This design was run with modified .lib files in place of the original ASAP7 PDK's. Gate delays, capacitances and power were changed (see the excerpt below), so these are not the results of the original ASAP7. The PDK's .lef, .gds and wire RC files are unchanged.

$ cat config.mk
export PLATFORM = asap7
export DESIGN_NAME = csa_serial_adder
export DESIGN_NICKNAME = d
export VERILOG_FILES = /design/src/rtl/csa_pkg.sv /design/src/rtl/csa_8.sv /design/src/rtl/csa_serial_adder.sv
export SDC_FILE = /design/constraint.sdc
export NUM_CORES = 1
export LEC_CHECK = 0
export ABC_CLOCK_PERIOD_IN_PS = 1173
export BUFFER_PORTS_ARGS = -buffer_cell BUFx2_ASAP7_75t_R
export CORE_MARGIN = 3
export CORE_UTILIZATION = 53
export CORNER = WC
export DETAILED_ROUTE_END_ITERATION = 10
export GPL_TIMING_DRIVEN = 0
export PLACE_DENSITY = 0.74
export SLEW_MARGIN = 20
export SYNTH_ARGS = -nofsm -noshare
export SYNTH_HDL_FRONTEND = slang
export SYNTH_HIERARCHICAL = 1
export SYNTH_MINIMUM_KEEP_SIZE = 0
export SYNTH_SLANG_ARGS = --single-unit
export WC_NLDM_LIB_FILES = /design/modified/asap7sc7p5t_AO_RVT_SS_nldm_211120.lib /design/modified/asap7sc7p5t_INVBUF_RVT_SS_nldm_220122.lib /design/modified/asap7sc7p5t_OA_RVT_SS_nldm_211120.lib /design/modified/asap7sc7p5t_SIMPLE_RVT_SS_nldm_211120.lib /design/modified/asap7sc7p5t_SEQ_RVT_SS_nldm_220123.lib
$ cat constraint.sdc
# times in ps, capacitances in fF
create_clock -name clk -period 1173 [get_ports clk]
set_clock_uncertainty 15 [all_clocks]
set_input_delay 58.65 -clock clk [delete_from_list [all_inputs] [get_ports clk]]
set_output_delay 58.65 -clock clk [all_outputs]
set_load 2 [all_outputs]
$ cat src/rtl/csa_pkg.sv
// Shared types and constants for the carry-select serial adder slice.
// Latency: n/a (types only).
// Backpressure: n/a (types only).
package csa_pkg;

    localparam int BYTE_W = 8;

    typedef logic [BYTE_W-1:0] byte_t;

    typedef enum logic [1:0] {
        IDLE,
        RUN,
        DONE
    } state_t;

endpackage

$ cat src/rtl/csa_8.sv
// 8-bit carry-select adder: nibble ripple low half, upper half precomputed for both carries.
// Latency: combinational, zero cycles.
// Backpressure: none; pure function of its inputs.
module csa_8
    import csa_pkg::*;
(
    input  byte_t a,
    input  byte_t b,
    output byte_t sum,
    output logic  cout
);

    logic [4:0] lo_sum;
    logic [4:0] hi_sum0;
    logic [4:0] hi_sum1;

    // Low nibble adds directly; high nibble is computed for carry-in 0 and 1, then selected.
    always_comb begin
        lo_sum  = {1'b0, a[3:0]} + {1'b0, b[3:0]};
        hi_sum0 = {1'b0, a[7:4]} + {1'b0, b[7:4]};
        hi_sum1 = {1'b0, a[7:4]} + {1'b0, b[7:4]} + 5'd1;
        if (lo_sum[4]) begin
            sum  = {hi_sum1[3:0], lo_sum[3:0]};
            cout = hi_sum1[4];
        end else begin
            sum  = {hi_sum0[3:0], lo_sum[3:0]};
            cout = hi_sum0[4];
        end
    end

endmodule

$ cat src/rtl/csa_serial_adder.sv
// Wide unsigned adder processing one byte per cycle (LSB first) through two csa_8 instances.
// Latency: pair accepted at edge E, result valid right after edge E+NBYTES.
// Backpressure: result held in DONE until out_ready; no new pair accepted until back in IDLE.
module csa_serial_adder
    import csa_pkg::*;
#(
    parameter int NBYTES = 4
) (
    input  logic                     clk,
    input  logic                     rst_n,
    input  logic                     in_valid,
    output logic                     in_ready,
    input  logic [BYTE_W*NBYTES-1:0] a,
    input  logic [BYTE_W*NBYTES-1:0] b,
    output logic                     out_valid,
    input  logic                     out_ready,
    output logic [BYTE_W*NBYTES-1:0] sum,
    output logic                     carry_out
);

    localparam int W     = BYTE_W * NBYTES;
    localparam int CNT_W = (NBYTES > 1) ? $clog2(NBYTES) : 1;
    localparam logic [CNT_W-1:0] CNT_LAST = CNT_W'(NBYTES - 1);

    state_t           state_q, state_d;
    logic [CNT_W-1:0] cnt_q, cnt_d;
    logic             carry_q, carry_d;
    logic [W-1:0]     a_q, a_d;
    logic [W-1:0]     b_q, b_d;
    logic [W-1:0]     sum_q, sum_d;
    logic             cout_q, cout_d;

    byte_t a_byte;
    byte_t b_byte;
    byte_t s1;
    byte_t s2;
    logic  c1;
    logic  c2;

    // Current byte slice of each captured operand.
    always_comb begin
        a_byte = a_q[BYTE_W*cnt_q +: BYTE_W];
        b_byte = b_q[BYTE_W*cnt_q +: BYTE_W];
    end

    csa_8 u_add_op (
        .a    (a_byte),
        .b    (b_byte),
        .sum  (s1),
        .cout (c1)
    );

    // The chained carry enters as a zero-extended byte; c1 and c2 can never both be set.
    csa_8 u_add_cin (
        .a    (s1),
        .b    ({{(BYTE_W-1){1'b0}}, carry_q}),
        .sum  (s2),
        .cout (c2)
    );

    // Next-state and datapath updates for the IDLE/RUN/DONE sequencer.
    always_comb begin
        state_d = state_q;
        cnt_d   = cnt_q;
        carry_d = carry_q;
        a_d     = a_q;
        b_d     = b_q;
        sum_d   = sum_q;
        cout_d  = cout_q;
        case (state_q)
            IDLE: begin
                if (in_valid) begin
                    a_d     = a;
                    b_d     = b;
                    sum_d   = '0;
                    carry_d = 1'b0;
                    cnt_d   = '0;
                    state_d = RUN;
                end
            end
            RUN: begin
                sum_d[BYTE_W*cnt_q +: BYTE_W] = s2;
                carry_d = c1 | c2;
                if (cnt_q == CNT_LAST) begin
                    cout_d  = c1 | c2;
                    state_d = DONE;
                end else begin
                    cnt_d = cnt_q + CNT_W'(1);
                end
            end
            DONE: begin
                if (out_ready) begin
                    state_d = IDLE;
                end
            end
            default: begin
                state_d = IDLE;
            end
        endcase
    end

    // State and datapath registers; reset aborts any operation in flight.
    always_ff @(posedge clk or negedge rst_n) begin
        if (!rst_n) begin
            state_q <= IDLE;
            cnt_q   <= '0;
            carry_q <= 1'b0;
            a_q     <= '0;
            b_q     <= '0;
            sum_q   <= '0;
            cout_q  <= 1'b0;
        end else begin
            state_q <= state_d;
            cnt_q   <= cnt_d;
            carry_q <= carry_d;
            a_q     <= a_d;
            b_q     <= b_d;
            sum_q   <= sum_d;
            cout_q  <= cout_d;
        end
    end

    // Handshake flags decode straight from the state register.
    always_comb begin
        in_ready  = (state_q == IDLE);
        out_valid = (state_q == DONE);
        sum       = sum_q;
        carry_out = cout_q;
    end

endmodule

$ cat asap7_excerpts/config.mk
# Some lines of asap7/config.mk
# The design's config.mk overrides what is set with ?=.
export DONT_USE_CELLS          = *x1p*_ASAP7* *xp*_ASAP7*
export DONT_USE_CELLS          += SDF* ICG*
export MIN_ROUTING_LAYER       ?= M2
export MIN_CLK_ROUTING_LAYER   ?= M4
export MAX_ROUTING_LAYER       ?= M7
$ cat asap7_excerpts/tech.lef
# Some lines of asap7/lef/asap7_tech_1x_201209.lef
LAYER M2
  TYPE ROUTING ;
  DIRECTION HORIZONTAL ;
  WIDTH 0.018 ;
  PITCH 0.045 0.036 ;
END M2
LAYER M3
  TYPE ROUTING ;
  DIRECTION VERTICAL ;
  PITCH 0.036 ;
  WIDTH 0.018 ;
END M3
LAYER M4
  TYPE ROUTING ;
  DIRECTION HORIZONTAL ;
  PITCH 0.048 ;
  WIDTH 0.024 ;
END M4
LAYER M5
  TYPE ROUTING ;
  DIRECTION VERTICAL ;
  PITCH 0.048 ;
  WIDTH 0.024 ;
END M5
LAYER M6
  TYPE ROUTING ;
  DIRECTION HORIZONTAL ;
  PITCH 0.064 ;
  WIDTH 0.032 ;
END M6
LAYER M7
  TYPE ROUTING ;
  DIRECTION VERTICAL ;
  PITCH 0.064 ;
  WIDTH 0.032 ;
  TYPE ROUTING ;
  DIRECTION VERTICAL ;
END M7
# Some lines of asap7/lef/asap7sc7p5t_28_R_1x_220121a.lef
SITE asap7sc7p5t
  CLASS CORE ;
  SIZE 0.054 BY 0.270 ;
END asap7sc7p5t
$ cat asap7_excerpts/setRC.tcl
# Some lines of asap7/setRC.tcl
# Resistance in kohm and capacitance in fF, per um of wire. Final timing uses extracted values instead.
set_layer_rc -layer M2 -resistance 4.62311E-02 -capacitance 1.84542E-01
set_layer_rc -layer M3 -resistance 3.63251E-02 -capacitance 1.53955E-01
set_layer_rc -layer M4 -resistance 2.03083E-02 -capacitance 1.89434E-01
set_layer_rc -layer M5 -resistance 1.93005E-02 -capacitance 1.71593E-01
set_layer_rc -layer M6 -resistance 1.18619E-02 -capacitance 1.76146E-01
set_layer_rc -layer M7 -resistance 1.25311E-02 -capacitance 1.47030E-01
set_wire_rc -signal -resistance 3.23151E-02 -capacitance 1.73323E-01
set_wire_rc -clock -resistance 5.13971E-02 -capacitance 1.44549E-01
$ cat asap7_excerpts/modified/cells.lib
/* modified .lib: these are not the original PDK's values */
/* Excerpt of the modified library that the flow read. Cells: for some kinds of gate, the type with
   the most total area after synthesis (run 1). Some cells of the worst setup path after layout (run
   1) are included. Some of that path's arcs have their delay table, with only the index points near
   the path's slews and loads. Of an arc's conditions, only those that set its delay on the path are
   kept. Further tables are examples, with their first few index points only. All files have the
   units and conditions of the first. Everything else is left out. */
/* /design/modified/asap7sc7p5t_AO_RVT_SS_nldm_211120.lib (modified) */
library (asap7sc7p5t_AO_RVT_SS_nldm_211120) {
  delay_model : table_lookup;
  capacitive_load_unit (1,ff);
  leakage_power_unit : "1pW";
  time_unit : "1ps";
  voltage_unit : "1V";
  input_threshold_pct_fall : 50;
  input_threshold_pct_rise : 50;
  nom_voltage : 0.63;
  output_threshold_pct_fall : 50;
  output_threshold_pct_rise : 50;
  slew_lower_threshold_pct_fall : 10;
  slew_lower_threshold_pct_rise : 10;
  slew_upper_threshold_pct_fall : 90;
  slew_upper_threshold_pct_rise : 90;
  lu_table_template (delay_template_7x7_x1) {
    variable_1 : input_net_transition;
    variable_2 : total_output_net_capacitance;
  }
  power_lut_template (power_template_7x7_x1) {
    variable_1 : input_transition_time;
    variable_2 : total_output_net_capacitance;
  }
  cell (AO21x1_ASAP7_75t_R) {
    area : 0.08748;
    leakage_power () {
      value : 2792.25;
    }
    pin (Y) {
      direction : output;
      function : "(A1 * A2) + (B)";
      timing () {
        related_pin : "A2";
        timing_sense : positive_unate;
        timing_type : combinational;
        cell_fall (delay_template_7x7_x1) {
          index_1 ("10, 20");
          index_2 ("0.72, 1.44, 2.88");
          values ( \
            "24.7451, 28.5513, 35.0962", \
            "27.1422, 30.9393, 37.5013" \
          );
        }
      }
      internal_power () {
        related_pin : "B";
        when : "(!A1 * !A2)";
        rise_power (power_template_7x7_x1) {
          index_1 ("5, 10");
          index_2 ("0.72, 1.44");
          values ( \
            "0.0908241, 0.0938036", \
            "0.0881933, 0.091288" \
          );
        }
      }
    }
    pin (A1) {
      direction : input;
      capacitance : 0.514506;
      rise_capacitance : 0.514506;
      fall_capacitance : 0.50706;
    }
    pin (A2) {
      direction : input;
      capacitance : 0.528252;
      rise_capacitance : 0.528014;
      fall_capacitance : 0.528252;
    }
    pin (B) {
      direction : input;
      capacitance : 0.529141;
      rise_capacitance : 0.525341;
      fall_capacitance : 0.529141;
    }
  }
}
/* /design/modified/asap7sc7p5t_INVBUF_RVT_SS_nldm_220122.lib (modified) */
library (asap7sc7p5t_INVBUF_RVT_SS_nldm_211120) {
  lu_table_template (delay_template_7x7_x1) {
    variable_1 : input_net_transition;
    variable_2 : total_output_net_capacitance;
  }
  cell (BUFx2_ASAP7_75t_R) {
    area : 0.0729;
    leakage_power () {
      value : 2998.58;
    }
    pin (Y) {
      direction : output;
      function : "A";
    }
    pin (A) {
      direction : input;
      capacitance : 0.471045;
      rise_capacitance : 0.471045;
      fall_capacitance : 0.470929;
    }
  }
  cell (BUFx6f_ASAP7_75t_R) {
    area : 0.1458;
    pin (Y) {
      direction : output;
      function : "A";
      timing () {
        related_pin : "A";
        timing_sense : positive_unate;
        timing_type : combinational;
        cell_fall (delay_template_7x7_x1) {
          index_1 ("20, 40");
          index_2 ("2.88, 5.76");
          values ( \
            "23.0466, 25.754", \
            "28.551, 31.277" \
          );
        }
      }
    }
    pin (A) {
      direction : input;
      capacitance : 1.04089;
      rise_capacitance : 1.04089;
      fall_capacitance : 1.03976;
    }
  }
  cell (INVx1_ASAP7_75t_R) {
    area : 0.04374;
    leakage_power () {
      value : 636.442;
    }
    pin (Y) {
      direction : output;
      function : "!A";
      timing () {
        related_pin : "A";
        timing_sense : negative_unate;
        timing_type : combinational;
        cell_rise (delay_template_7x7_x1) {
          index_1 ("40, 80, 160, 320");
          index_2 ("0.72, 1.44, 2.88, 5.76, 11.52, 23.04");
          values ( \
            "25.4113, 33.801, 46.5013, 69.737, 115.942, 208.378", \
            "33.6797, 45.3619, 62.9042, 88.8785, 135.227, 227.371", \
            "44.1129, 60.3049, 84.8164, 121.238, 173.685, 266.155", \
            "57.357, 79.6363, 112.905, 164.203, 237.358, 343.083" \
          );
        }
      }
    }
    pin (A) {
      direction : input;
      capacitance : 0.64243;
      rise_capacitance : 0.64243;
      fall_capacitance : 0.641704;
    }
  }
}
/* /design/modified/asap7sc7p5t_OA_RVT_SS_nldm_211120.lib (modified) */
library (asap7sc7p5t_OA_RVT_SS_nldm_211120) {
  lu_table_template (delay_template_7x7_x1) {
    variable_1 : input_net_transition;
    variable_2 : total_output_net_capacitance;
  }
  cell (OA211x2_ASAP7_75t_R) {
    area : 0.11664;
    leakage_power () {
      value : 2693.66;
    }
    pin (Y) {
      direction : output;
      function : "(A1 * B * C) + (A2 * B * C)";
    }
    pin (A1) {
      direction : input;
      capacitance : 0.36654;
      rise_capacitance : 0.364544;
      fall_capacitance : 0.36654;
    }
    pin (A2) {
      direction : input;
      capacitance : 0.389936;
      rise_capacitance : 0.389936;
      fall_capacitance : 0.389572;
    }
    pin (B) {
      direction : input;
      capacitance : 0.295603;
      rise_capacitance : 0.295603;
      fall_capacitance : 0.291547;
    }
    pin (C) {
      direction : input;
      capacitance : 0.303876;
      rise_capacitance : 0.303876;
      fall_capacitance : 0.298298;
    }
  }
  cell (OA21x2_ASAP7_75t_R) {
    area : 0.10206;
    pin (Y) {
      direction : output;
      function : "(A1 * B) + (A2 * B)";
      timing () {
        related_pin : "B";
        timing_sense : positive_unate;
        timing_type : combinational;
        when : "(A1 * !A2)";
        cell_fall (delay_template_7x7_x1) {
          index_1 ("20, 40");
          index_2 ("1.44, 2.88");
          values ( \
            "42.5326, 48.82", \
            "52.2456, 58.5927" \
          );
        }
      }
    }
    pin (A1) {
      direction : input;
      capacitance : 0.415534;
      rise_capacitance : 0.411748;
      fall_capacitance : 0.415534;
    }
    pin (A2) {
      direction : input;
      capacitance : 0.439768;
      rise_capacitance : 0.439768;
      fall_capacitance : 0.439137;
    }
    pin (B) {
      direction : input;
      capacitance : 0.430602;
      rise_capacitance : 0.430602;
      fall_capacitance : 0.425693;
    }
  }
}
/* /design/modified/asap7sc7p5t_SIMPLE_RVT_SS_nldm_211120.lib (modified) */
library (asap7sc7p5t_SIMPLE_RVT_SS_nldm_211120) {
  lu_table_template (delay_template_7x7_x1) {
    variable_1 : input_net_transition;
    variable_2 : total_output_net_capacitance;
  }
  power_lut_template (power_template_7x7_x1) {
    variable_1 : input_transition_time;
    variable_2 : total_output_net_capacitance;
  }
  cell (AND2x2_ASAP7_75t_R) {
    area : 0.08748;
    leakage_power () {
      value : 2010.03;
    }
    pin (Y) {
      direction : output;
      function : "(A * B)";
      internal_power () {
        related_pin : "B";
        rise_power (power_template_7x7_x1) {
          index_1 ("5, 10");
          index_2 ("1.44, 2.88");
          values ( \
            "0.130517, 0.136204", \
            "0.128921, 0.134231" \
          );
        }
      }
    }
    pin (A) {
      direction : input;
      capacitance : 0.434071;
      rise_capacitance : 0.434071;
      fall_capacitance : 0.424039;
    }
    pin (B) {
      direction : input;
      capacitance : 0.475676;
      rise_capacitance : 0.475191;
      fall_capacitance : 0.475676;
    }
  }
  cell (AND4x1_ASAP7_75t_R) {
    area : 0.10206;
    pin (Y) {
      direction : output;
      function : "(A * B * C * D)";
      timing () {
        related_pin : "A";
        timing_sense : positive_unate;
        timing_type : combinational;
        cell_rise (delay_template_7x7_x1) {
          index_1 ("20, 40, 80");
          index_2 ("0.72, 1.44, 2.88");
          values ( \
            "33.2031, 38.2708, 46.8411", \
            "37.7326, 42.7424, 51.2274", \
            "45.3219, 50.5001, 59.1902" \
          );
        }
      }
    }
    pin (A) {
      direction : input;
      capacitance : 0.536469;
      rise_capacitance : 0.535831;
      fall_capacitance : 0.536469;
    }
    pin (B) {
      direction : input;
      capacitance : 0.495613;
      rise_capacitance : 0.495613;
      fall_capacitance : 0.487068;
    }
    pin (C) {
      direction : input;
      capacitance : 0.49209;
      rise_capacitance : 0.49209;
      fall_capacitance : 0.482059;
    }
    pin (D) {
      direction : input;
      capacitance : 0.510687;
      rise_capacitance : 0.510687;
      fall_capacitance : 0.499358;
    }
  }
  cell (FAx1_ASAP7_75t_R) {
    area : 0.20412;
    leakage_power () {
      value : 2759.11;
    }
    pin (CON) {
      direction : output;
      function : "(!A * !B) + (!A * !CI) + (!B * !CI)";
    }
    pin (SN) {
      direction : output;
      function : "(A * B * !CI) + (A * !B * CI) + (!A * B * CI) + (!A * !B * !CI)";
      timing () {
        related_pin : "CI";
        timing_sense : non_unate;
        timing_type : combinational;
        cell_fall (delay_template_7x7_x1) {
          index_1 ("40, 80");
          index_2 ("1.44, 2.88, 5.76");
          values ( \
            "101.976, 153.067, 254.685", \
            "116.195, 168.053, 267.853" \
          );
        }
      }
    }
    pin (A) {
      direction : input;
      capacitance : 1.34514;
      rise_capacitance : 1.34514;
      fall_capacitance : 1.3425;
    }
    pin (B) {
      direction : input;
      capacitance : 1.47182;
      rise_capacitance : 1.471;
      fall_capacitance : 1.47182;
    }
    pin (CI) {
      direction : input;
      capacitance : 1.11688;
      rise_capacitance : 1.1132;
      fall_capacitance : 1.11688;
    }
  }
  cell (NAND2x1_ASAP7_75t_R) {
    area : 0.08748;
    leakage_power () {
      value : 999.502;
    }
    pin (Y) {
      direction : output;
      function : "(!A) + (!B)";
      timing () {
        related_pin : "B";
        timing_sense : negative_unate;
        timing_type : combinational;
        cell_fall (delay_template_7x7_x1) {
          index_1 ("20, 40, 80");
          index_2 ("1.44, 2.88");
          values ( \
            "16.4551, 22.4891", \
            "21.5274, 29.0622", \
            "27.9955, 38.4145" \
          );
        }
      }
    }
    pin (A) {
      direction : input;
      capacitance : 0.795413;
      rise_capacitance : 0.795413;
      fall_capacitance : 0.767481;
    }
    pin (B) {
      direction : input;
      capacitance : 0.795022;
      rise_capacitance : 0.794943;
      fall_capacitance : 0.795022;
    }
  }
  cell (NOR2x1_ASAP7_75t_R) {
    area : 0.08748;
    leakage_power () {
      value : 2177.57;
    }
    pin (Y) {
      direction : output;
      function : "(!A * !B)";
      timing () {
        related_pin : "A";
        timing_sense : negative_unate;
        timing_type : combinational;
        cell_rise (delay_template_7x7_x1) {
          index_1 ("5, 10");
          index_2 ("0.72, 1.44, 2.88");
          values ( \
            "16.3153, 21.7559, 32.5184", \
            "18.2249, 23.7058, 34.5125" \
          );
        }
      }
    }
    pin (A) {
      direction : input;
      capacitance : 1.01542;
      rise_capacitance : 0.986139;
      fall_capacitance : 1.01542;
    }
    pin (B) {
      direction : input;
      capacitance : 1.03211;
      rise_capacitance : 1.03211;
      fall_capacitance : 1.03025;
    }
  }
  cell (OR2x2_ASAP7_75t_R) {
    area : 0.08748;
    leakage_power () {
      value : 2718.55;
    }
    pin (Y) {
      direction : output;
      function : "(A) + (B)";
    }
    pin (A) {
      direction : input;
      capacitance : 0.501416;
      rise_capacitance : 0.492522;
      fall_capacitance : 0.501416;
    }
    pin (B) {
      direction : input;
      capacitance : 0.51603;
      rise_capacitance : 0.51603;
      fall_capacitance : 0.514964;
    }
  }
  cell (OR5x1_ASAP7_75t_R) {
    area : 0.11664;
    pin (Y) {
      direction : output;
      function : "(A) + (B) + (C) + (D) + (E)";
      timing () {
        related_pin : "D";
        timing_sense : positive_unate;
        timing_type : combinational;
        cell_fall (delay_template_7x7_x1) {
          index_1 ("10, 20, 40, 80");
          index_2 ("0.72, 1.44, 2.88");
          values ( \
            "84.0978, 92.5309, 105.834", \
            "86.4195, 94.8509, 108.166", \
            "90.3366, 98.7612, 112.067", \
            "97.085, 105.517, 118.782" \
          );
        }
      }
    }
    pin (A) {
      direction : input;
      capacitance : 0.512041;
      rise_capacitance : 0.512041;
      fall_capacitance : 0.509835;
    }
    pin (B) {
      direction : input;
      capacitance : 0.460823;
      rise_capacitance : 0.454213;
      fall_capacitance : 0.460823;
    }
    pin (C) {
      direction : input;
      capacitance : 0.459186;
      rise_capacitance : 0.450581;
      fall_capacitance : 0.459186;
    }
    pin (D) {
      direction : input;
      capacitance : 0.460542;
      rise_capacitance : 0.450407;
      fall_capacitance : 0.460542;
    }
    pin (E) {
      direction : input;
      capacitance : 0.49997;
      rise_capacitance : 0.488786;
      fall_capacitance : 0.49997;
    }
  }
  cell (TIEHIx1_ASAP7_75t_R) {
    area : 0.04374;
    leakage_power () {
      value : 2.08776;
    }
    pin (H) {
      direction : output;
      function : "1";
    }
  }
  cell (XNOR2x1_ASAP7_75t_R) {
    area : 0.17496;
    pin (Y) {
      direction : output;
      function : "(A * B) + (!A * !B)";
      timing () {
        related_pin : "B";
        timing_sense : positive_unate;
        timing_type : combinational;
        when : "A";
        cell_fall (delay_template_7x7_x1) {
          index_1 ("10, 20, 40");
          index_2 ("0.72, 1.44");
          values ( \
            "37.2474, 42.3561", \
            "42.1721, 47.2862", \
            "51.2391, 56.3056" \
          );
        }
      }
    }
    pin (A) {
      direction : input;
      capacitance : 1.29558;
      rise_capacitance : 1.28447;
      fall_capacitance : 1.29558;
    }
    pin (B) {
      direction : input;
      capacitance : 1.30379;
      rise_capacitance : 1.29843;
      fall_capacitance : 1.30379;
    }
  }
  cell (XOR2x1_ASAP7_75t_R) {
    area : 0.17496;
    leakage_power () {
      value : 4545.3;
    }
    pin (Y) {
      direction : output;
      function : "(A * !B) + (!A * B)";
    }
    pin (A) {
      direction : input;
      capacitance : 1.30905;
      rise_capacitance : 1.30905;
      fall_capacitance : 1.29388;
    }
    pin (B) {
      direction : input;
      capacitance : 1.3162;
      rise_capacitance : 1.3162;
      fall_capacitance : 1.27305;
    }
  }
}
/* /design/modified/asap7sc7p5t_SEQ_RVT_SS_nldm_220123.lib (modified) */
library (asap7sc7p5t_SEQ_RVT_SS_nldm_220123) {
  lu_table_template (delay_template_7x7) {
    variable_1 : input_net_transition;
    variable_2 : total_output_net_capacitance;
  }
  power_lut_template (passive_power_template_7x1) {
    variable_1 : input_transition_time;
  }
  cell (DFFASRHQNx1_ASAP7_75t_R) {
    area : 0.37908;
    leakage_power () {
      value : 7047.73;
    }
    pin (QN) {
      direction : output;
      function : "IQN";
      timing () {
        related_pin : "CLK";
        timing_sense : non_unate;
        timing_type : rising_edge;
        cell_fall (delay_template_7x7) {
          index_1 ("20, 40");
          index_2 ("0.72, 1.44, 2.88, 5.76");
          values ( \
            "103.055, 114.276, 131.32, 155.974", \
            "111.341, 122.561, 139.616, 164.254" \
          );
        }
      }
    }
    pin (CLK) {
      direction : input;
      capacitance : 0.416623;
      rise_capacitance : 0.416623;
      fall_capacitance : 0.41606;
      internal_power () {
        when : "(!D * !RESETN * !SETN * !QN)";
        rise_power (passive_power_template_7x1) {
          index_1 ("5, 10");
          values ( \
            "0.273826, 0.271798" \
          );
        }
      }
    }
    pin (D) {
      direction : input;
      capacitance : 0.506699;
      rise_capacitance : 0.506699;
      fall_capacitance : 0.500825;
    }
    pin (RESETN) {
      direction : input;
      capacitance : 0.675864;
      rise_capacitance : 0.675864;
      fall_capacitance : 0.673023;
    }
    pin (SETN) {
      direction : input;
      capacitance : 0.985354;
      rise_capacitance : 0.985354;
      fall_capacitance : 0.984864;
    }
    ff (IQN,IQNN) {
      clear : "!SETN";
      clocked_on : "CLK";
      next_state : "!D";
      preset : "!RESETN";
    }
  }
}
The following results are with the modified .lib, not the original.
[After elaboration in Yosys (flattened, before gate mapping)]
Cells that the tools add are included.
Cells by class
  add/subtract/negate cells: 7
  equality and inequality tests: 7
  shifts and indexed selects: 4
  multiplexer cells: 16
  bitwise gates (word level): 1
  reductions and logical operators: 7
Operator list (count)
  $pmux 32 s2: 1
  $shiftx 32x6->8: 2
  $neg 5->34: 1
  $shift 8x34->32 const A: 1
  $shiftx 8x34->32: 1
  $bwmux 32: 1
  $mux 32: 1
  $mux 8: 2
  $add 4x4->5: 2
  $mux 2: 5
  $ne 2x2->1 const B: 3
  $pmux 2 s3: 1
  $reduce_and 2->1: 3
  $reduce_and 3->1: 2
  $add 4x1->5: 1
  $add 4x1->5 const B: 1
  $add 5x1->5 const B: 1
  $eq 2x2->1 const B: 2
  $pmux 2 s2: 1
  $mux 1: 3
  $add 2x1->2 const B: 1
  $eq 2x1->1 const B: 1
  $logic_not 2->1: 1
  $ne 2x1->1 const B: 1
  other kinds (3): 3
Word-level totals
  flip-flop bits (word level): 102
  input port bits: 68
  output and inout bits: 35
  word-level logic and storage cells: 49

[Logic depth before layout (Yosys ltp)]
Gate-level depths: netlist (run 1).
  depth in word-level cells: 9
  gate-level depth with buffers: 21
  gate-level depth less buffers: 18

[Cells and area by module]
Netlist (run 1), hierarchy kept.
By module, submodules not included
  csa_serial_adder: instances 1, cells each 512, area each 73.162 µm²
  csa_8: instances 2, cells each 37, area each 4.330 µm²

[Least setup slack after synthesis (run 1)]
OpenSTA, ideal clock, no wires.
  path type: reg2reg
  start: register cnt_q[1]
  end: register cout_q, in the netlist carry_out
  arrival time: 941.9 ps
  data required time: 1145.9 ps
  path slack: 204.0 ps
  cell stages (with the launch flop): 19
  buffers on the path: 2
  period minus slack after synthesis: 969.0 ps
  cell sequence: DFFASRHQNx1 -> INVx1 -> BUFx2 -> OA211x2 -> AO21x1 -> INVx1 -> FAx1 -> FAx1 -> INVx1 -> AND4x1 -> NAND2x1 -> XNOR2x1 -> INVx1 -> FAx1 -> AND2x2 -> AO21x1 -> OR5x1 -> OA21x2 -> BUFx6f
Between the ends
  longest elaborated chain between the ends: 7
Ends and longest elaborated chain
  start, declared: line csa_serial_adder.sv:26  | logic [CNT_W-1:0] cnt_q, cnt_d;
  start signal, assigned: line csa_serial_adder.sv:114  | cnt_q <= cnt_d;
  $shiftx 32x6->8 *: line csa_serial_adder.sv:43  | b_byte = b_q[BYTE_W*cnt_q +: BYTE_W];
  named net b_byte[5]: line csa_serial_adder.sv:34  | byte_t b_byte;
  $add 4x4->5 *: line csa_8.sv:20, csa_8.sv:21
  $add 5x1->5: line csa_8.sv:21  | hi_sum1 = {1'b0, a[7:4]} + {1'b0, b[7:4]} + 5'd1;
  $mux 8 *: line csa_8.sv:22  | if (lo_sum[4]) begin
  named net s1[7]: line csa_serial_adder.sv:35  | byte_t s1;
  $add 4x1->5 *: line csa_8.sv:21
  $mux 1 *: line csa_8.sv:22
  named net c2: line csa_serial_adder.sv:38  | logic c2;
  $or 1x1->1 *: line csa_serial_adder.sv:85  | cout_d = c1 | c2;
  end signal, assigned: line csa_serial_adder.sv:119  | cout_q <= cout_d;
  end, declared: line csa_serial_adder.sv:31  | logic cout_q, cout_d;
The timed path passes the listed nets; every way through them passes the cells marked *.
A chain may end at the register's enable or synchronous reset.

[Worst setup path in the final report (run 1)]
Ends and elaborated chain as after synthesis.

[Cells and area after synthesis (run 1), for the excerpt's cell types]
Instances and area
  DFFASRHQNx1: count 102, area of all instances 38.666 µm²
  AO21x1: count 117, area of all instances 10.235 µm²
  AND2x2: count 55, area of all instances 4.811 µm²
  NOR2x1: count 49, area of all instances 4.287 µm²
  INVx1: count 87, area of all instances 3.805 µm²
  BUFx2: count 36, area of all instances 2.624 µm²
  FAx1: count 10, area of all instances 2.041 µm²
  NAND2x1: count 23, area of all instances 2.012 µm²
  OA211x2: count 16, area of all instances 1.866 µm²
  XOR2x1: count 6, area of all instances 1.050 µm²
  XNOR2x1: count 4, area of all instances 0.700 µm²
  AND4x1: count 6, area of all instances 0.612 µm²
  OR2x2: count 5, area of all instances 0.437 µm²
  OA21x2: count 4, area of all instances 0.408 µm²
  BUFx6f: count 2, area of all instances 0.292 µm²
  OR5x1: count 1, area of all instances 0.117 µm²
  TIEHIx1: count 1, area of all instances 0.044 µm²
  types not in the excerpt (13): count 62, area of all instances 7.815 µm²
  all cells: count 586, area of all instances 81.823 µm²

[Worst setup path after layout (run 1), arc by arc]
Loads are pin plus wire capacitance. Wire resistance can move a delay away from a plain table lookup.
Launch
  path type: reg2reg
  launch clock arrival: 74.0 ps
Arcs
  DFFASRHQNx1: timing arc CLK -> QN, transitions rise -> fall, input wire delay 0.0 ps, input slew 34.0 ps, fanout 3, output load 2.09 fF, arc delay 127.7 ps
  INVx1: timing arc A -> Y, transitions fall -> rise, input wire delay 0.1 ps, input slew 63.0 ps, fanout 10, output load 5.86 fF, arc delay 81.2 ps
  BUFx2: timing arc A -> Y, transitions rise -> rise, input wire delay 0.8 ps, input slew 120.9 ps, fanout 10, output load 4.74 fF, arc delay 52.5 ps
  OA211x2: timing arc C -> Y, transitions rise -> rise, input wire delay 1.0 ps, input slew 34.7 ps, fanout 1, output load 0.94 fF, arc delay 61.0 ps
  AO21x1: timing arc B -> Y, transitions rise -> rise, input wire delay 0.2 ps, input slew 26.3 ps, fanout 2, output load 2.27 fF, arc delay 30.7 ps
  INVx1: timing arc A -> Y, transitions rise -> fall, input wire delay 0.3 ps, input slew 33.0 ps, fanout 1, output load 1.68 fF, arc delay 28.5 ps
  FAx1: timing arc B -> CON, transitions fall -> rise, input wire delay 0.1 ps, input slew 31.3 ps, fanout 1, output load 1.16 fF, arc delay 51.6 ps
  FAx1: timing arc CI -> SN, transitions rise -> fall, input wire delay 0.0 ps, input slew 75.7 ps, fanout 2, output load 2.11 fF, arc delay 138.5 ps
  INVx1: timing arc A -> Y, transitions fall -> rise, input wire delay 0.1 ps, input slew 122.8 ps, fanout 2, output load 1.09 fF, arc delay 46.6 ps
  AND4x1: timing arc A -> Y, transitions rise -> rise, input wire delay 0.1 ps, input slew 58.0 ps, fanout 1, output load 0.88 fF, arc delay 42.2 ps
  NAND2x1: timing arc B -> Y, transitions rise -> fall, input wire delay 0.1 ps, input slew 20.0 ps, fanout 1, output load 1.45 fF, arc delay 16.5 ps
  XNOR2x1: timing arc B -> Y, transitions fall -> fall, input wire delay 0.1 ps, input slew 19.6 ps, fanout 1, output load 0.71 fF, arc delay 41.9 ps
  INVx1: timing arc A -> Y, transitions fall -> rise, input wire delay 0.1 ps, input slew 41.8 ps, fanout 1, output load 1.42 fF, arc delay 34.0 ps
  FAx1: timing arc A -> SN, transitions rise -> fall, input wire delay 0.1 ps, input slew 39.6 ps, fanout 2, output load 2.10 fF, arc delay 60.8 ps
  AND2x2: timing arc B -> Y, transitions fall -> fall, input wire delay 0.2 ps, input slew 121.1 ps, fanout 1, output load 0.67 fF, arc delay 44.5 ps
  AO21x1: timing arc A2 -> Y, transitions fall -> fall, input wire delay 0.1 ps, input slew 12.7 ps, fanout 2, output load 1.71 fF, arc delay 30.3 ps
  OR5x1: timing arc D -> Y, transitions fall -> fall, input wire delay 0.1 ps, input slew 21.0 ps, fanout 1, output load 1.01 fF, arc delay 90.0 ps
  OA21x2: timing arc B -> Y, transitions fall -> fall, input wire delay 0.2 ps, input slew 35.5 ps, fanout 1, output load 1.14 fF, arc delay 48.7 ps
  BUFx6f: timing arc A -> Y, transitions fall -> fall, input wire delay 0.1 ps, input slew 22.6 ps, fanout 1, output load 0.56 fF, arc delay 21.6 ps
At the end point
  arrival time: 1126.7 ps
  data required time: 1229.1 ps
  path slack: 102.4 ps

The following results are with the modified .lib, not the original.
==> results.yml, run 1 <==
setup_path:
  crit_type: "reg -> reg"
  r2r_slack_ps: 102
  crit_arrival_ps: 1127
  endpoint: "carry_out"
  cp-start-kind: "register"
  critical_path.endpoint_type: "register"
  cp.required_ps: 1229
  worstPathMaxFanout: 10
  reg2reg_depth: 18
  reg2reg_to: "carry_out"
  critPathLaunch: "cnt_q[1]"
  r2r_start: "cnt_q[1]"
yosys:
  syn-instance-count: 586
  synth.ff_latch_count: 102
  synth_cell_types: 30
  seq_area_frac_synth_pct: 47.3
  netlist_area_um2: 81.8
  yosysWarnings: 34
  avgSynthCellArea_um2: 0.140
sta:
  period_minus_slack_ps: 1071
  report.final.slew_viol_count: 0
  finalHoldViolCount: 0
  setup_violations: 0
  rsz0062_at_grt: "false"
  relSlewSlack_pct: 44.4
  fin_crit_sh_pct: 91.3
  tightest_slew_ps: 178
  tns_ps: 0
  max_clock_freq_mhz: 934
route:
  wirelength_mm: 1.98
  vias_per_cell: 6.20
  via_count: 6267
  antenna_left: 0
  avgRoutedWirePerCell_um: 1.96
  drt-initial-drc-count: 137
  drc: 0
  first_pass_iters: 4
place:
  place_congestion: 0.557
  hpwlAfterDp_mm: 1.55
  numPortBuffers: 102
finish:
  seqCellArea_um2: 38.7
  drive_gt1_share_pct: 38.7
  final_common_cell: "BUFx2"
  num-nets-final: 994
  n_antenna_cell: 0
  multiInputGateArea_um2: 36.1
  final_cell_mix: "BUFx2 (238), AO21x1 (117), DFFASRHQNx1 (102), TIEHIx1 (102), INVx1 (87)"
  area_delta_synth_final_pct: 30.1
  fillers: 781
run:
  maxCapViolCount: 0
floorplan:
  die_area_um2: 339
  start_util_pct: 54.5
  die_x_um: 18.4
  rows: 45
  fp.dieH_um: 18.4
  core_um2: 150
  pin_count: 103
global_routing:
  grt_pass1_wl_mm: 3.06
  overflow: 0
  grt_pass1_vias: 6007
  grt_max_degree: 40
  grt_usage_pct: 6.98
cts:
  clk_latency_ps: 75
  postCtsSetupRepairBufs: 0
  cts.path.max_buffers: 2
  path_clk_slew_ps: 34
  cts_buffers: 9
  numClockSinks: 102
  cts-root-buf: "BUFx4"
  htreeDepth: 3
  cts_tree: "built"
hold_path:
  hold_start: "out_ready"
  hold_path.class: "in -> reg"
outcome:
  status: "finished clean"
registers in the layout, summed over array words and instances (netlist names):
name       cells
b_q           32
a_q           32
carry_out      1
state_q        2
sum           32
carry_q        1
cnt_q          2
critical path, cell delays in order, from the launching register on:
cell	delay, ps
DFFASRHQNx1	128
INVx1	81
BUFx2	52
OA211x2	61
AO21x1	31
INVx1	28
FAx1	52
FAx1	139
INVx1	47
AND4x1	42
NAND2x1	16
XNOR2x1	42
INVx1	34
FAx1	61
AND2x2	45
AO21x1	30
OR5x1	90
OA21x2	49
BUFx6f	22
cells by family (layout without fill, tap and decap cells):
kind of cell	count (synthesis)	in the layout	share of synthesized area, %
AO/OA/AOI/OAI	159	159	19.1
XOR/XNOR	18	18	3.71
adder cells (fa/ha/maj)	14	14	3.14
buffers and inverters	129	349	8.57
flip-flops	102	102	47.3
other	2	117	0.107
AND/OR/NAND/NOR	162	162	18.2
final cells by class:
cell class / instances / share of cell area (%)
multi-input cells: 353 / 33.9
tie cells: 117 / 4.81
clock buffers: 13 / 1.26
inverters: 89 / 3.69
repair buffers: 204 / 14.5
plain buffers: 40 / 2.90
well taps: 90 / 2.47
flip-flops and latches: 102 / 36.3
clock inverters: 3 / 0.192
per-stage QoR:
stage               hold slack (ps)  util [%]  setup WS (ps)  cell area, um2  instances
floorplan                      9.75         -            204            86.9        701
global placement               65.9      64.5            121            96.9        893
detailed placement             54.8      64.9            105            97.6        895
CTS                          0.0455      70.7            100             106       1008
global route                   4.61      70.8           52.9             106       1011
finish                         10.1      70.8            102             106       1011
Yosys cell counts, drive strengths merged:
| master | n | area share (%) |
|---|---|---|
| AND4 | 6 | 0.75 |
| OAI22 | 2 | 0.36 |
| OR4 | 2 | 0.25 |
| AO22 | 18 | 2.9 |
| NAND2 | 23 | 2.5 |
| FA | 10 | 2.5 |
| NAND3 | 1 | 0.20 |
| AND5 | 16 | 2.3 |
| TIELO | 1 | 0.053 |
| BUF | 40 | 3.8 |
| OR2 | 5 | 0.53 |
| XOR2 | 10 | 2.1 |
| XNOR2 | 8 | 1.6 |
| OA211 | 16 | 2.3 |
| AND2 | 55 | 5.9 |
| OA31 | 2 | 0.53 |
| NOR2 | 49 | 5.2 |
| DFFASRHQN | 102 | 47 |
| INV | 89 | 4.8 |
| TIEHI | 1 | 0.053 |
| AND3 | 4 | 0.43 |
| OA21 | 4 | 0.50 |
| AO21 | 117 | 13 |
| OR5 | 1 | 0.14 |
| MAJ | 4 | 0.64 |
timing repair:
item | in CTS | in global routing
resized for setup | 0 | 0
endpoints found under the hold margin | 95 | 3
hold buffers | 97 | 3
setup endpoints to repair | 0 | 0
metal layers:
| metal | vias to the layer above | GRT usage [%] | routed length [um] | part of all wire [%] |
|---|---|---|---|---|
| M7 | - | 0 | 0 | 0 |
| M6 | 0 | 0 | 0 | 0 |
| M5 | 0 | 3.27 | 125 | 6.3 |
| M4 | 67 | 3.34 | 261 | 13 |
| M3 | 399 | 13.8 | 944 | 48 |
| M2 | 3388 | 13.8 | 646 | 33 |
| M1 | 2413 | - | - | - |
worst min path at each step:
stage | cells after the start | end | slack, ps
6_report | 4 | state_q[1] | 10
3_5_place_dp | 1 | sum[27] | 55
2_1_floorplan | 0 | a_q[0] | 10
3_3_place_gp | 2 | a_q[11] | 66
5_1_grt | 4 | sum[26] | 5
4_1_cts | 3 | b_q[23] | 0.05
Power of run 1 is left out: the tool's default activity adds up to more than one toggle a clock period on the data nets, which glitch-free logic cannot reach.
==> run 2: changes to the inputs <==
--- a/config.mk
+++ b/config.mk
@@ -10,6 +10,7 @@
 export CORE_MARGIN = 3
 export CORE_UTILIZATION = 53
 export CORNER = WC
+export CTS_BUF_LIST = BUFx4_ASAP7_75t_R BUFx8_ASAP7_75t_R
 export DETAILED_ROUTE_END_ITERATION = 10
 export GPL_TIMING_DRIVEN = 0
 export PLACE_DENSITY = 0.74
The following results are with the modified .lib, not the original.
==> run 2 against run 1 <==
Core utilization increased by 0.14 points. Critical path depth unchanged. Register-to-register slack got worse by 2 ps. Cell area increased by 0.19%. Die area unchanged. Clock-buffer cell count unchanged. Via count decreased by 0.46%. Critical path type unchanged. Largest cell class unchanged. Highest routed layer unchanged.
==> results.yml, run 2 (synthesis gave the netlist of run 1 again) <==
hold_path:
  hold_path.class: "in -> reg"
  holdPathStages: 4
  min_to: "state_q[1]"
  hold_start: "out_ready"
route:
  avgRoutedWirePerCell_um: 1.95
  vias_per_cell: 6.17
  first_pass_iters: 4
  drt-initial-drc-count: 165
  antenna_left: 0
  drc: 0
  via_count: 6238
  wirelength_mm: 1.97
finish:
  drive_gt1_share_pct: 38.7
  area_delta_synth_final_pct: 30.3
  fillers: 779
  num-nets-final: 994
  final_common_cell: "BUFx2"
  final_cell_mix: "BUFx2 (237), AO21x1 (117), DFFASRHQNx1 (102), TIEHIx1 (102), INVx1 (87)"
  n_antenna_cell: 0
run:
  maxCapViolCount: 0
global_routing:
  grt_max_degree: 40
  grt_usage_pct: 6.98
  grt_pass1_wl_mm: 3.06
  overflow: 0
  grt_pass1_vias: 6017
floorplan:
  die_area_um2: 339
  start_util_pct: 54.5
  pin_count: 103
  fp.dieH_um: 18.4
  core_um2: 150
  die_x_um: 18.4
  rows: 45
place:
  numPortBuffers: 102
  place_congestion: 0.557
  post-place-ws_ps: 105
  hpwlAfterDp_mm: 1.55
sta:
  relSlewSlack_pct: 45.6
  tns_ps: 0
  finalHoldViolCount: 0
  fin_ws_ps: 100
  tightest_slew_ps: 174
  fin_crit_sh_pct: 91.5
  rsz0062_at_grt: "false"
  setup_violations: 0
  report.final.slew_viol_count: 0
  max_clock_freq_mhz: 932
  period_minus_slack_ps: 1073
setup_path:
  reg2reg_depth: 18
  critical_path.endpoint_type: "register"
  cp.required_ps: 1229
  r2r_start: "cnt_q[1]"
  reg2reg_to: "carry_out"
  crit_arrival_ps: 1129
  r2r_slack_ps: 100
  crit_type: "reg -> reg"
  cp-start-kind: "register"
  worstPathMaxFanout: 10
cts:
  htreeDepth: 3
  numClockSinks: 102
  cts-root-buf: "BUFx4"
  cts.path.max_buffers: 2
  cts_buffers: 9
  path_clk_slew_ps: 33
  cts_tree: "built"
  clk_latency_ps: 75
  post_cts_resized: 0
outcome:
  status: "finished clean"
==> run 2: cell types whose count changed in the layout (fill, tap and decap cells not counted) <==
cell	previous run	this run
BUFx8	0	3
BUFx2	238	237
BUFx4	10	11
BUFx4f	3	0
==> run 2: critical path, cell delays in order (launching register included) <==
cell         delay, ps
DFFASRHQNx1        127
INVx1               81
BUFx2               52
OA211x2             61
AO21x1              31
INVx1               29
FAx1                52
FAx1               140
INVx1               48
AND4x1              43
NAND2x1             16
XNOR2x1             42
INVx1               34
FAx1                61
AND2x2              45
AO21x1              30
OR5x1               90
OA21x2              49
BUFx6f              22
==> run 2: how the worst max path moves through the flow <==
stage / depth (start not counted) / end / startpoint
finish: 18 / carry_out / cnt_q[1]
global placement: 18 / carry_out / cnt_q[1]
detailed placement: 18 / carry_out / cnt_q[1]
CTS: 18 / carry_out / cnt_q[1]
floorplan: 18 / carry_out / cnt_q[1]
global route: 18 / carry_out / cnt_q[1]
==> run 2: layout make-up <==
type	count	area, um2	share of cell area, %
multi-input cells	353	36.1	33.8
plain buffers	40	3.09	2.90
clock inverters	3	0.204	0.191
inverters	89	3.92	3.68
repair buffers	204	15.4	14.4
clock buffers	13	1.55	1.45
well taps	90	2.62	2.46
flip-flops and latches	102	38.7	36.3
tie cells	117	5.12	4.80
==> run 2: repair_timing <==
action                                 in CTS  in global routing
hold buffers                               98                  2
setup buffers                               0                  0
endpoints found under the hold margin      95                  2
==> run 2: through the flow <==
step | area, um2 | utilization [%] | hold slack (ps) | instances
after floorplan | 86.9 | - | 9.75 | 701
after global placement | 96.9 | 64.5 | 65.9 | 893
after detailed placement | 97.6 | 64.9 | 54.8 | 895
after CTS | 106 | 70.9 | 0.332 | 1009
after global routing | 107 | 71.0 | 4.96 | 1011
final | 107 | 71.0 | 9.87 | 1011
==> run 2: routing by layer <==
metal / vias to the layer above / track usage [%] / routed length (um)
M7: - / 0 / 0
M4: 67 / 3.34 / 257
M3: 399 / 13.8 / 947
M2: 3359 / 13.8 / 640
M1: 2413 / - / -
M6: 0 / 0 / 0
M5: 0 / 3.27 / 126
Power of run 2 is left out for the same reason.
==> run 3: changes to the inputs <==
--- a/config.mk
+++ b/config.mk
@@ -5,12 +5,14 @@
 export SDC_FILE = /design/constraint.sdc
 export NUM_CORES = 1
 export LEC_CHECK = 0
-export ABC_CLOCK_PERIOD_IN_PS = 1173
+export ABC_AREA = 1
+export ABC_CLOCK_PERIOD_IN_PS = 1040
 export BUFFER_PORTS_ARGS = -buffer_cell BUFx2_ASAP7_75t_R
 export CORE_MARGIN = 3
 export CORE_UTILIZATION = 53
 export CORNER = WC
 export CTS_BUF_LIST = BUFx4_ASAP7_75t_R BUFx8_ASAP7_75t_R
+export CTS_CLUSTER_DIAMETER = 8
 export DETAILED_ROUTE_END_ITERATION = 10
 export GPL_TIMING_DRIVEN = 0
 export PLACE_DENSITY = 0.74
==> constraint.sdc (replaced) <==
# times in ps, capacitances in fF
create_clock -name clk -period 1040 [get_ports clk]
set_clock_uncertainty 15 [all_clocks]
set_input_delay 52 -clock clk [delete_from_list [all_inputs] [get_ports clk]]
set_output_delay 52 -clock clk [all_outputs]
set_load 2 [all_outputs]
The following results are with the modified .lib, not the original.
==> run 3 against run 2 <==
Worst setup slack got worse by 31 ps. Hold slack better by 0.64 ps. Non-clock buffer count increased by 42. Sequential share of layout area is 1.9 points lower. Flip-flop and latch count stayed put. Core utilization increased by 0.75 points. Critical path type unchanged. Cell count is 4.1% higher. Register-to-register slack lost 31 ps. Critical path depth rose by 2. Routed wire length grew 2.7%. Highest routed layer unchanged. First-iteration DRC count is 27% lower. Clock-buffer cell count fell by 1. Critical endpoint is now sum[15].
==> results.yml, run 3 <==
outcome:
  status: "finished clean"
yosys:
  synth_top_area_cell: "DFFASRHQNx1"
  netlist_top_cells_count: "DFFASRHQNx1 (102), NAND2x1 (100), NOR2x1 (70)"
  avgSynthCellArea_um2: 0.144
  synth_cell_types: 30
  synth_comb_area_leader: "simple AND/OR/NAND/NOR gates"
  yosysMostFrequentCell: "DFFASRHQNx1"
  netlist_area_um2: 85.2
  synthXorXnorAreaFrac_pct: 1.54
  yosysWarnings: 34
  syn-instance-count: 592
  synth_top_cell_area_share_pct: 45.4
  synthArstFlopShare_pct: 100
  synth-simple-area-share_pct: 24.1
  synth.ff_latch_count: 102
  seq_area_frac_synth_pct: 45.4
  ys.flop_type: "DFFASRHQNx1"
  synthAdderAreaFrac_pct: 2.40
  synth-compound-area-share_pct: 17.4
  synth_area_leaders: "DFFASRHQNx1 (45%), NAND2x1 (10%), NOR2x1 (7.2%)"
setup_path:
  crit_type: "reg -> reg"
  cp-start-kind: "register"
  crit_arrival_ps: 1000
  critical_path.endpoint_type: "register"
  worstPathMaxFanout: 10
  cp.required_ps: 1069
route:
  first_pass_iters: 4
  drc: 0
  avgRoutedWirePerCell_um: 1.92
  antenna_left: 0
  drt-initial-drc-count: 120
  vias_per_cell: 5.93
  via_count: 6239
  wirelength_mm: 2.02
global_routing:
  grt_max_degree: 43
  grt_pass1_vias: 6184
  grt_pass1_wl_mm: 3.17
  grt_usage_pct: 7.11
  overflow: 0
finish:
  n_antenna_cell: 0
  final_cell_mix: "BUFx2 (268), DFFASRHQNx1 (102), TIEHIx1 (102)"
  num-nets-final: 1033
  final_common_cell: "BUFx2"
  fillers: 786
  area_delta_synth_final_pct: 32.1
  drive_gt1_share_pct: 40.8
cts:
  cts.path.max_buffers: 2
  numClockSinks: 102
  clk_latency_ps: 77
  path_clk_slew_ps: 35
  htreeDepth: 3
  cts-root-buf: "BUFx4"
  cts_buffers: 9
  cts_tree: "built"
  post_cts_resized: 0
sta:
  setup_violations: 0
  relSlewSlack_pct: 31.9
  hold_ws_ps: 10.5
  finalHoldViolCount: 0
  rsz0062_at_grt: "false"
  max_clock_freq_mhz: 1030
  period_minus_slack_ps: 971
  report.final.slew_viol_count: 0
  fin_crit_sh_pct: 93.3
  tns_ps: 0
  tightest_slew_ps: 218
place:
  hpwlAfterDp_mm: 1.53
  place_congestion: 0.573
  numPortBuffers: 102
hold_path:
  hold_path.class: "in -> reg"
floorplan:
  core_um2: 157
  die_x_um: 18.7
  start_util_pct: 54.3
  fp.dieH_um: 18.7
  die_area_um2: 349
  rows: 46
  pin_count: 103
run:
  maxCapViolCount: 0
-- run 3: cell count changes after synthesis, sizes merged, moves of 17 or more --
cell,before,now
NAND2,23,116
AND2,55,10
AO21,117,88
AOI21,0,29
INV,89,63
NOR2,49,70
AND3,4,22
AO22,18,1
-- run 3: cells by family (layout without fill, tap and decap cells) --
family / Yosys count / in the layout
adder cells (fa/ha/maj): 10 / 10
AND/OR/NAND/NOR: 221 / 221
buffers and inverters: 109 / 365
XOR/XNOR: 8 / 8
flip-flops: 102 / 102
other: 2 / 114
AO/OA/AOI/OAI: 140 / 140
-- run 3: path summary, 6_finish.rpt --
check,startpoint,end,slack (ps),cells after the start
max,cnt_q[0],sum[15],69,20
min in group asynchronous,rst_n,sum[17],20,5
max in group asynchronous,rst_n,sum[21],915,5
max reg2reg,cnt_q[0],sum[15],69,20
min reg2reg,carry_out,carry_out,100,2
min,b[22],b_q[22],11,4
-- run 3: final cells by class --
cell class | instances | area, um2 | area share (%)
buffer | 46 | 4.68 | 4.16
tie | 114 | 4.99 | 4.43
multi-input combinational | 379 | 38.8 | 34.4
sequential | 102 | 38.7 | 34.4
tap | 92 | 2.68 | 2.38
clock inverter | 4 | 0.539 | 0.479
timing repair buffer | 240 | 18.0 | 16.0
inverter | 63 | 2.99 | 2.66
clock buffer | 12 | 1.22 | 1.09
-- run 3: repair_timing --
item,in CTS,in global routing
hold buffers,134,2
setup buffers,0,0
endpoints found under the hold margin,94,3
-- run 3: per-stage QoR --
stage	worst slack, ps	instances	area, um2	util, %
after floorplan	144	704	90.1	-
after global placement	87.7	898	100	63.8
after detailed placement	75.2	900	101	64.3
after CTS	67.8	1050	112	71.6
after global routing	24.8	1052	113	71.7
final	69.3	1052	113	71.7
-- run 3: metal layers --
metal	share of wire [%]	wire length [um]	up-vias	GRT usage, %
M5	6.2	126	0	3.15
M4	11	228	76	3.42
M7	0	0	-	0
M1	-	-	2460	-
M3	48	976	324	14.2
M6	0	0	0	0
M2	34	693	3379	14.1
-- run 3: critical path, cell delays in order (launching register included) --
cell and delay [ps]:
DFFASRHQNx1 108, BUFx3 42, INVx4 33, BUFx3 43, NAND2x1 17, AO32x1 42
BUFx2 28, INVx1 30, FAx1 48, FAx1 56, FAx1 127, INVx1 54
NAND3x1 23, NAND2x1 20, INVx1 22, FAx1 50, INVx1 48, AO21x1 35
NAND2x1 36, AND3x1 35, AO21x2 19
Power of run 3 is left out for the same reason.
